`config.mk`:
```
export PLATFORM = asap7
export DESIGN_NAME = ser_tx_flat
export DESIGN_NICKNAME = d
export VERILOG_FILES = /design/src/rtl/ser_tx_pkg.sv /design/src/rtl/ser_tx_if.sv /design/src/rtl/ser_tx_bit_timer.sv /design/src/rtl/ser_tx.sv /design/src/flat_wrapper.sv
export SDC_FILE = /design/constraint.sdc
export NUM_CORES = 1
export LEC_CHECK = 0
export ABC_AREA = 0
export ABC_CLOCK_PERIOD_IN_PS = 230
export BUFFER_PORTS_ARGS = -buffer_cell BUFx4_ASAP7_75t_R
export CAP_MARGIN = 20
export CORE_MARGIN = 2.5
export CORE_UTILIZATION = 40
export CORNER = BC
export CTS_BUF_LIST = BUFx16f_ASAP7_75t_R
export CTS_CLUSTER_DIAMETER = 50
export DETAILED_ROUTE_END_ITERATION = 10
export PLACE_DENSITY_LB_ADDON = 0.2
export SKIP_LAST_GASP = 1
export SLEW_MARGIN = 40
export SYNTH_ARGS = -nofsm -noshare
export SYNTH_HDL_FRONTEND = slang
export SYNTH_HIERARCHICAL = 1
export SYNTH_MINIMUM_KEEP_SIZE = 0
export SYNTH_SLANG_ARGS = --single-unit
```
`constraint.sdc`:
```
# times in ps, capacitances in fF
create_clock -name clk -period 230 [get_ports clk]
set_input_delay 34.5 -clock clk [delete_from_list [all_inputs] [get_ports clk]]
set_output_delay 34.5 -clock clk [all_outputs]
set_load 1 [all_outputs]
```
`src/rtl/ser_tx_pkg.sv`:
```
// Shared types and line levels for the ser_tx serial frame transmitter.
package ser_tx_pkg;

    typedef enum logic [2:0] {IDLE, START, DATA, PARITY, STOP} ser_tx_state_e;

    localparam logic LINE_IDLE = 1'b1;
    localparam logic START_BIT = 1'b0;
    localparam logic STOP_BIT  = 1'b1;

endpackage

```
`src/rtl/ser_tx_if.sv`:
```
// Word-side handshake and serial-side outputs of ser_tx, grouped as one bundle.
interface ser_tx_if #(
    parameter int unsigned WIDTH = 8
);
    logic [WIDTH-1:0] din;
    logic             din_valid;
    logic             din_ready;
    logic             dout;
    logic             busy;
    logic             done;

    modport master (output din, din_valid, input din_ready, dout, busy, done);
    modport slave  (input din, din_valid, output din_ready, dout, busy, done);
endinterface

```
`src/rtl/ser_tx_bit_timer.sv`:
```
// Bit-period timer: counts 0..CLKS_PER_BIT-1 while run is high, tick marks the last count.
module ser_tx_bit_timer #(
    parameter int unsigned CLKS_PER_BIT = 4
) (
    input  logic clk,
    input  logic rst,
    input  logic run,
    output logic tick,
    output logic tick_nxt_c
);
    localparam int unsigned CW = (CLKS_PER_BIT > 1) ? $clog2(CLKS_PER_BIT) : 1;
    localparam logic [CW-1:0] LAST = CW'(CLKS_PER_BIT - 1);

    logic [CW-1:0] cnt_q, cnt_d;
    logic          tick_q;

    always_comb begin
        cnt_d = '0;
        if (run && !tick_q) cnt_d = cnt_q + CW'(1);
    end

    // tick_nxt_c lets the parent register a pulse that lines up with tick
    assign tick_nxt_c = (cnt_d == LAST);
    assign tick       = tick_q;

    always_ff @(posedge clk or negedge rst) begin
        if (!rst) begin
            cnt_q  <= '0;
            tick_q <= 1'(CLKS_PER_BIT == 1);
        end else begin
            cnt_q  <= cnt_d;
            tick_q <= tick_nxt_c;
        end
    end
endmodule

```
`src/rtl/ser_tx.sv`:
```
// Parallel-to-serial frame transmitter: start, data LSB-first, optional parity, stop.
// Define SER_TX_PARITY_EN to insert an even-parity bit between data and stop.
module ser_tx
    import ser_tx_pkg::*;
#(
    parameter int unsigned WIDTH        = 8,
    parameter int unsigned CLKS_PER_BIT = 4
) (
    input  logic     clk,
    input  logic     rst,
    ser_tx_if.slave  bus
);
    localparam int unsigned BW = (WIDTH > 1) ? $clog2(WIDTH) : 1;
    localparam logic [BW-1:0] LAST_BIT = BW'(WIDTH - 1);

    ser_tx_state_e    state_q, state_d;
    logic [WIDTH-1:0] shreg_q, shreg_d;
    logic [BW-1:0]    bit_q, bit_d;
    logic             dout_q, dout_d;
    logic             rdy_q, rdy_d;
    logic             busy_q, busy_d;
    logic             done_q, done_d;
    logic             run_c, tick, tick_nxt_c;
`ifdef SER_TX_PARITY_EN
    logic             parity_q, parity_d;
`endif

    assign run_c = (state_q != IDLE);

    ser_tx_bit_timer #(.CLKS_PER_BIT(CLKS_PER_BIT)) u_timer (
        .clk        (clk),
        .rst        (rst),
        .run        (run_c),
        .tick       (tick),
        .tick_nxt_c (tick_nxt_c)
    );

    // Next-state and next-line-level; the line value is registered one cycle ahead
    always_comb begin
        state_d  = state_q;
        shreg_d  = shreg_q;
        bit_d    = bit_q;
        dout_d   = dout_q;
`ifdef SER_TX_PARITY_EN
        parity_d = parity_q;
`endif
        case (state_q)
            IDLE: begin
                if (bus.din_valid && rdy_q) begin
                    state_d  = START;
                    shreg_d  = WIDTH'(bus.din);
                    bit_d    = '0;
                    dout_d   = START_BIT;
`ifdef SER_TX_PARITY_EN
                    parity_d = ^bus.din;
`endif
                end
            end
            START: begin
                if (tick) begin
                    state_d = DATA;
                    dout_d  = shreg_q[0];
                end
            end
            DATA: begin
                if (tick) begin
                    if (bit_q == LAST_BIT) begin
`ifdef SER_TX_PARITY_EN
                        state_d = PARITY;
                        dout_d  = parity_q;
`else
                        state_d = STOP;
                        dout_d  = STOP_BIT;
`endif
                    end else begin
                        shreg_d = shreg_q >> 1;
                        dout_d  = shreg_d[0];
                        bit_d   = bit_q + BW'(1);
                    end
                end
            end
`ifdef SER_TX_PARITY_EN
            PARITY: begin
                if (tick) begin
                    state_d = STOP;
                    dout_d  = STOP_BIT;
                end
            end
`endif
            STOP: begin
                if (tick) begin
                    state_d = IDLE;
                    dout_d  = LINE_IDLE;
                end
            end
            default: begin
                state_d = IDLE;
                dout_d  = LINE_IDLE;
            end
        endcase

        rdy_d  = (state_d == IDLE);
        busy_d = (state_d != IDLE);
        done_d = (state_d == STOP) && tick_nxt_c;
    end

    always_ff @(posedge clk or negedge rst) begin
        if (!rst) begin
            state_q  <= IDLE;
            shreg_q  <= '0;
            bit_q    <= '0;
            dout_q   <= LINE_IDLE;
            rdy_q    <= 1'b1;
            busy_q   <= 1'b0;
            done_q   <= 1'b0;
`ifdef SER_TX_PARITY_EN
            parity_q <= 1'b0;
`endif
        end else begin
            state_q  <= state_d;
            shreg_q  <= shreg_d;
            bit_q    <= bit_d;
            dout_q   <= dout_d;
            rdy_q    <= rdy_d;
            busy_q   <= busy_d;
            done_q   <= done_d;
`ifdef SER_TX_PARITY_EN
            parity_q <= parity_d;
`endif
        end
    end

    assign bus.din_ready = rdy_q;
    assign bus.dout      = dout_q;
    assign bus.busy      = busy_q;
    assign bus.done      = done_q;
endmodule
```
`src/flat_wrapper.sv`:
```
// flat-port wrapper written by rule: the top's interface ports become plain ports
module ser_tx_flat import ser_tx_pkg::*;
#(
    parameter int unsigned WIDTH        = 8,
    parameter int unsigned CLKS_PER_BIT = 4
)
  (clk, rst, bus_din, bus_din_valid, bus_din_ready, bus_dout, bus_busy, bus_done);
  ser_tx_if #(.WIDTH(WIDTH)) bus_i ();
  input  logic clk;
  input  logic rst;
  input wire logic [$bits(bus_i.din)-1:0] bus_din;
  input wire logic [$bits(bus_i.din_valid)-1:0] bus_din_valid;
  output wire logic [$bits(bus_i.din_ready)-1:0] bus_din_ready;
  output wire logic [$bits(bus_i.dout)-1:0] bus_dout;
  output wire logic [$bits(bus_i.busy)-1:0] bus_busy;
  output wire logic [$bits(bus_i.done)-1:0] bus_done;
  assign bus_i.din = bus_din;
  assign bus_i.din_valid = bus_din_valid;
  assign bus_din_ready = bus_i.din_ready;
  assign bus_dout = bus_i.dout;
  assign bus_busy = bus_i.busy;
  assign bus_done = bus_i.done;
  ser_tx #(.WIDTH(WIDTH), .CLKS_PER_BIT(CLKS_PER_BIT)) u_core (.clk(clk), .rst(rst), .bus(bus_i));
endmodule
```
==> reports/qor.csv, run 1 <==
stage;metric;value;unit
outcome;outcome;completed;
route;drc;0;
power;powerDensity;34000;nW/um^2
timing;finalHoldViolCount;0;
route;via_per_inst;5.68;
layout;syn_to_final_growth;25.6;%
layout;n_antenna_cell;0;
worst_setup_path;r2r_slack;33;ps
yosys;synth_xor_area_share;1.04;%
worst_setup_path;rr_endpoint;u_core/shreg_q[1]$_DFFE_PN0P_;
cts;ctsHtreeMaxLevel;1;
timing;tns;0;ps
timing;clock.fmax;5090;MHz
die;die_w;11.5;um
yosys;yosysMostFrequentCell;DFFASRHQNx1;
worst_setup_path;slowest_stage;DFFASRHQNx1;
yosys;yosys_most_used_dff;DFFASRHQNx1;
timing;worst_pin_slew;49.4;ps
die;fp.dieH;11.5;um
yosys;synthTopCellsByCount;21 x DFFASRHQNx1, 16 x INVx1, 10 x OA211x2;
worst_setup_path;crit_required;244;ps
cts;tritoncts;done;
worst_setup_path;cp-start-kind;flip-flop;
cts;cts.path.max_buffers;2;
global_routing;first_global_vias;1061;
global_routing;grt_pass1_wl;471;um
timing;period_minus_slack;197;ps
timing;timing.final.crit_share;85.5;%
timing;drv_slew;0;
cts;cts_sinks;21;
timing;rsz0062_at_grt;false;
cts;root_buffer;BUFx16f;
cts;cts-buffers-inserted;3;
worst_setup_path;r2r_start;u_core/bit_q[1]$_DFFE_PN0P_;
global_routing;grt-ovfl-total;0;
worst_setup_path;max_stage_delay;54;ps
yosys;synth-compound-area-share;20.4;%
placement;hpwlAfterDp;230;um
route;drt.antenna.violating_nets;0;
global_routing;grt_max_degree;22;
layout;fillers;224;
die;row_count;23;
worst_setup_path;crit_end;u_core/shreg_q[1]$_DFFE_PN0P_;
timing;whs;13.3;ps
cts;postCtsSetupBuffers;0;
layout;final_layout_size_suffix_gt1_share;32.4;%
yosys;synth_top_area_share;47.3;%
yosys;yosysTopAreaCell;DFFASRHQNx1;
timing;setup_viol;0;
cts;insertion_delay;29;ps
worst_setup_path;crit_chain;OR3x2 -> AND5x2 -> OR2x6 -> OA211x2 -> AOI21x1;
timing;worst_slew_margin_rel;84.6;%
global_routing;grt_use_total;2.72;%
worst_setup_path;crit_type;reg -> reg;
yosys;synthArstFlopShare;100;%
yosys;syn_avg_cell_area;0.146;um^2
worst_setup_path;reg2reg_depth;5;
timing;final.setup_skew;1.81;ps
die;core_area;39.9;um^2
flow_run;drv_cap;0;
power;ir_worst_vdd;8.39;mV
cts;ctsHoldBuffers;0;
cts;post_cts_resized;0;
route;wirelength;293;um
worst_setup_path;startpoint;u_core/bit_q[1]$_DFFE_PN0P_;
placement;gp_congestion;0.465;
layout;nets;160;
power;leakagePower;10.8;nW
route;drt_first_pass_iters;2;
yosys;synthTopCellsByArea;DFFASRHQNx1 47%, OA211x2 6.9%, AOI21x1 6.2%;
yosys;synth_area;16.8;um^2
route;drt_iter0_drc;19;
yosys;ys_seq_area_share;47.3;%
worst_setup_path;end_kind;flip-flop;
yosys;synth-seq-cells;21;
yosys;synthSimpleGateAreaFrac;23.2;%
die;dieArea;132;um^2
yosys;yosysWarnings;34;
worst_setup_path;critical_path.max_fanout;9;
die;initial_core_util;42.2;%
worst_setup_path;critical_path_arrival;211;ps
die;ioPinCount;15;
hold_path;hold_path.class;in -> async;
yosys;synth_comb_area_leader;simple AND/OR/NAND/NOR gates;
yosys;synth_fa_ha_area_share;0;%
yosys;netlist_instances;115;
cts;clk_pin_slew;9;ps
placement;portBuffers;14;
route;vias;1101;
route;wl_per_cell;1.51;um
yosys;synth_cell_types;27;
==> placed cells by master, fill, tap and decap left out <==
cell         netlist  layout
OR3x2              1       1
BUFx16f            0       3
AND3x4             1       1
OA21x2             4       4
AO21x1             5       5
XOR2x1             1       1
BUFx3              4       3
AO32x1             2       2
NOR2x1             5       5
AOI21x1            9       9
INVx1             16      16
AND4x1             1       1
OR3x1              3       3
TIEHIx1            2      21
OAI22x1            1       1
INVx2              0       1
DFFASRHQNx1       21      21
NOR2x2             1       1
AND2x2             5       5
AND3x1             6       6
NAND3x1            1       1
AND5x2             1       1
AND2x4             1       1
OR4x1              1       1
AND3x2             2       2
OA211x2           10      10
BUFx4              0      14
NAND2x1            7       7
OR2x6              1       1
==> kinds of logic (layout without fill, tap and decap cells) <==
logic type	Yosys count	count (layout)
and+or+nand+nor	37	37
AOI/OAI and AO/OA	31	31
buffers and inverters	23	37
DFF	21	21
other	2	21
xor gates and xnor gates	1	1
==> critical path, delay by kind of cell (launching register included) <==
kind	cells	cell delay (ps)
AOI/OAI and AO/OA	2	37
and+or+nand+nor	3	88
DFF	1	54
==> power breakdown <==
| part | switching, mW | internal, mW | total (mW) |
|---|---|---|---|
| logic | 0.137 | 0.149 | 0.286 |
| clock network | 0.0542 | 0.120 | 0.175 |
| registers | 0.0489 | 0.210 | 0.259 |
| total | 0.240 | 0.480 | 0.720 |
==> worst min path at each step <==
stage	cells after the start	slack, ps	startpoint	to
floorplan	0	9	rst	u_core/bus.din_ready$_DFF_PN1_
global placement	1	39	u_core/shreg_q[3]$_DFFE_PN0P_	u_core/shreg_q[3]$_DFFE_PN0P_
detailed placement	1	39	u_core/shreg_q[3]$_DFFE_PN0P_	u_core/shreg_q[3]$_DFFE_PN0P_
CTS	1	13	rst	u_core/shreg_q[1]$_DFFE_PN0P_
global route	1	13	rst	u_core/state_q[1]$_DFF_PN0_
finish	1	13	rst	u_core/shreg_q[0]$_DFFE_PN0P_
==> metrics by stage <==
step / instances / instance area (um^2) / total power, mW / setup WS, ps / utilization, %
final: 194 / 21.2 / 0.720 / 33.4 / 53.0
after global routing: 194 / 21.2 / 0.743 / 28.9 / 53.0
after CTS: 194 / 21.2 / 0.724 / 35.0 / 53.0
after detailed placement: 190 / 20.1 / 0.550 / 37.3 / 50.5
after global placement: 190 / 20.1 / 0.545 / 39.6 / 50.5
after floorplan: 134 / 17.7 / 0.506 / 44.4 / -
==> metal layers <==
layer  vias to the layer above  global-route usage [%]  wire, um
M5                           0                    1.16        10
M3                          47                    5.23       139
M6                           0                       0         0
M1                         429                       -         -
M7                           -                       0         0
M2                         617                    5.20       112
M4                           8                    1.76        31
==> state kept, by name, indices dropped and copies added (netlist names) <==
signal                count
u_core/state_q            3
u_core/bus.done           1
u_core/shreg_q            8
u_core/u_timer/tick       1
u_core/bus.din_ready      1
u_core/u_timer/cnt_q      2
u_core/bit_q              3
u_core/bus.dout           1
u_core/bus.busy           1
==> layout make-up <==
class | count | area, um^2 | share of cell area [%]
clock buffer | 3 | 0.962 | 4.55
tap | 46 | 1.34 | 6.34
tie | 21 | 0.919 | 4.34
clock inverter | 1 | 0.0583 | 0.276
multi-input combinational | 69 | 7.52 | 35.6
timing repair buffer | 17 | 1.69 | 7.99
inverter | 16 | 0.700 | 3.31
sequential | 21 | 7.96 | 37.6
No activity file was read; power rests on OpenSTA's default activity.
==> run 2, diff against run 1 <==
--- a/config.mk
+++ b/config.mk
@@ -15,7 +15,9 @@
 export CTS_BUF_LIST = BUFx16f_ASAP7_75t_R
 export CTS_CLUSTER_DIAMETER = 50
 export DETAILED_ROUTE_END_ITERATION = 10
+export GPL_TIMING_DRIVEN = 1
 export PLACE_DENSITY_LB_ADDON = 0.2
+export RECOVER_POWER = 25
 export SKIP_LAST_GASP = 1
 export SLEW_MARGIN = 40
 export SYNTH_ARGS = -nofsm -noshare
==> constraint.sdc (replaced) <==
# times in ps, capacitances in fF
create_clock -name clk -period 230 [get_ports clk]
set_input_delay 23 -clock clk [delete_from_list [all_inputs] [get_ports clk]]
set_output_delay 23 -clock clk [all_outputs]
set_load 1 [all_outputs]
==> run 2 against run 1 <==
Combinational power hardly changed. Clock power about the same. Fmax stayed put. Critical path depth stayed put. Largest cell class unchanged. Global-route usage is the same. Via count unchanged. Total power about the same. Sequential power about the same. Sequential share of layout area up 0.052 points. Worst setup slack stayed put. Cell count unchanged.
==> reports/qor.csv, run 2 (synthesized netlist as in run 1, its figures left out) <==
stage;metric;value;unit
die;ioPinCount;15;
route;drt_iter0_drc;19;
layout;final_cell_mix;21 x DFFASRHQNx1, 21 x TIEHIx1, 16 x INVx1;
power;ir_worst_vdd;8.39;mV
layout;instances_no_fill;194;
die;initial_core_util;42.2;%
worst_setup_path;end_kind;flip-flop;
route;wl_m4;31;um
placement;pre_cts_slack;37.3;ps
layout;seq_area;7.96;um^2
layout;fillers;225;
layout;largest_reg_flops;8;
worst_setup_path;crit_type;reg -> reg;
worst_setup_path;reg2reg_depth;5;
global_routing;first_global_vias;1061;
route;via_per_inst;5.68;
power;swShare;33.4;%
cts;clk_pin_slew;9;ps
route;wl_per_cell;1.51;um
placement;place_inst;190;
timing;worst_slew_margin_rel;77.3;%
timing;timing.final.crit_share;85.5;%
cts;root_buffer;BUFx16f;
timing;whs;4.79;ps
timing;setup_viol;0;
hold_path;hold_path.class;in -> async;
power;powerDensity;34100;nW/um^2
power;power;0.720;mW
route;drt.antenna.violating_nets;0;
cts;ctsHtreeMaxLevel;1;
timing;finalWorstSetupSlack;33.4;ps
power;p_int;0.480;mW
layout;syn_to_final_growth;25.5;%
layout;multiInputGateArea;7.52;um^2
die;row_count;23;
worst_setup_path;max_stage_delay;54;ps
die;fp.dieH;11.5;um
cts;cts-buffers-inserted;3;
layout;final_layout_size_suffix_gt1_share;32.4;%
timing;rsz0062_at_grt;false;
timing;drv_slew;0;
layout;nets;160;
power;p_sw;0.240;mW
route;wl_m3;139;um
worst_setup_path;crit_required;244;ps
cts;cts_sinks;21;
cts;cts.path.max_buffers;2;
global_routing;grt_max_degree;22;
worst_setup_path;critical_path.max_fanout;9;
cts;insertion_delay;29;ps
placement;gp_congestion;0.465;
global_routing;grt_pass1_wl;471;um
power;power_frac_seq;36.0;%
timing;final.setup_skew;1.81;ps
outcome;outcome;completed;
power;pwr-share-clk;24.3;%
worst_setup_path;crit_chain;OR3x2 -> AND5x2 -> OR2x6 -> OA211x2 -> AOI21x1;
timing;worst_pin_slew;72.8;ps
flow_run;drv_cap;0;
route;vias;1101;
layout;n_antenna_cell;0;
die;core_area;39.9;um^2
timing;period_minus_slack;197;ps
placement;hpwlAfterDp;230;um
worst_setup_path;slowest_stage;DFFASRHQNx1;
worst_setup_path;cp-start-kind;flip-flop;
timing;clock.fmax;5090;MHz
cts;ctsHoldBuffers;0;
layout;regMostFlops;u_core/shreg_q;
cts;tritoncts;done;
timing;finalHoldViolCount;0;
cts;post_cts_resized;0;
cts;postCtsSetupBuffers;0;
worst_setup_path;critical_path_arrival;211;ps
power;power_frac_comb;39.8;%
layout;top_regs;u_core/shreg_q: 8 flops, u_core/bit_q: 3 flops, u_core/state_q: 3 flops;
placement;portBuffers;14;
route;drc;0;
route;drt-m2-wl;112;um
global_routing;grt_use_total;2.72;%
worst_setup_path;r2r_slack;33;ps
timing;tns;0;ps
worst_setup_path;r2r_start;u_core/bit_q[1]$_DFFE_PN0P_;
die;die_w;11.5;um
route;wirelength;293;um
worst_setup_path;rr_endpoint;u_core/shreg_q[1]$_DFFE_PN0P_;
global_routing;grt-ovfl-total;0;
power;leakagePower;10.8;nW
die;dieArea;132;um^2
route;drt_first_pass_iters;2;
[run 2: cell count changes in the layout (fill, tap and decap cells not counted)]
| cell | delta |
|---|---|
| BUFx2 | +1 |
| BUFx4 | -1 |
[run 2: area by class of cell]
| type | instances | area share (%) |
|---|---|---|
| Sequential cell | 21 | 37.7 |
| Multi-Input combinational cell | 69 | 35.6 |
| Timing Repair Buffer | 17 | 7.87 |
| Tap cell | 46 | 6.35 |
| Clock buffer | 3 | 4.55 |
| Tie cell | 21 | 4.35 |
| Inverter | 16 | 3.31 |
| Clock inverter | 1 | 0.276 |
[run 2: how the worst max path moves through the flow]
stage	endpoint	startpoint
floorplan	u_core/shreg_q[0]$_DFFE_PN0P_	u_core/bit_q[1]$_DFFE_PN0P_
global placement	u_core/shreg_q[6]$_DFFE_PN0P_	u_core/bit_q[1]$_DFFE_PN0P_
detailed placement	u_core/shreg_q[6]$_DFFE_PN0P_	u_core/bit_q[1]$_DFFE_PN0P_
CTS	u_core/shreg_q[3]$_DFFE_PN0P_	u_core/bit_q[1]$_DFFE_PN0P_
global route	u_core/shreg_q[1]$_DFFE_PN0P_	u_core/bit_q[1]$_DFFE_PN0P_
finish	u_core/shreg_q[1]$_DFFE_PN0P_	u_core/bit_q[1]$_DFFE_PN0P_
[run 2: stage by stage]
step                util, %  area [um^2]
CTS                    53.0         21.2
floorplan                 -         17.7
finish                 52.9         21.1
global placement       50.5         20.1
global route           52.9         21.1
detailed placement     50.5         20.1
[run 2: power by group through the flow]
stage	logic, mW	registers (mW)	clock network, mW
2_1_floorplan	0.255	0.251	0
3_3_place_gp	0.285	0.260	0
3_5_place_dp	0.288	0.262	0
4_1_cts	0.288	0.260	0.176
5_1_grt	0.299	0.262	0.181
6_report	0.286	0.259	0.175
[run 2: worst max-delay path, delay by kind of cell (launching register included)]
kind | cells | cell delay [ps]
flip-flops | 1 | 54
AO/OA/AOI/OAI | 2 | 37
AND/OR/NAND/NOR | 3 | 88
[run 2: metal layers]
metal  vias up  part of all wire, %  GRT usage (%)
M1         429                    -              -
M2         617                   38           5.20
M3          47                   47           5.23
M4           8                   11           1.76
M5           0                  3.4           1.16
M6           0                    0              0
M7           -                    0              0
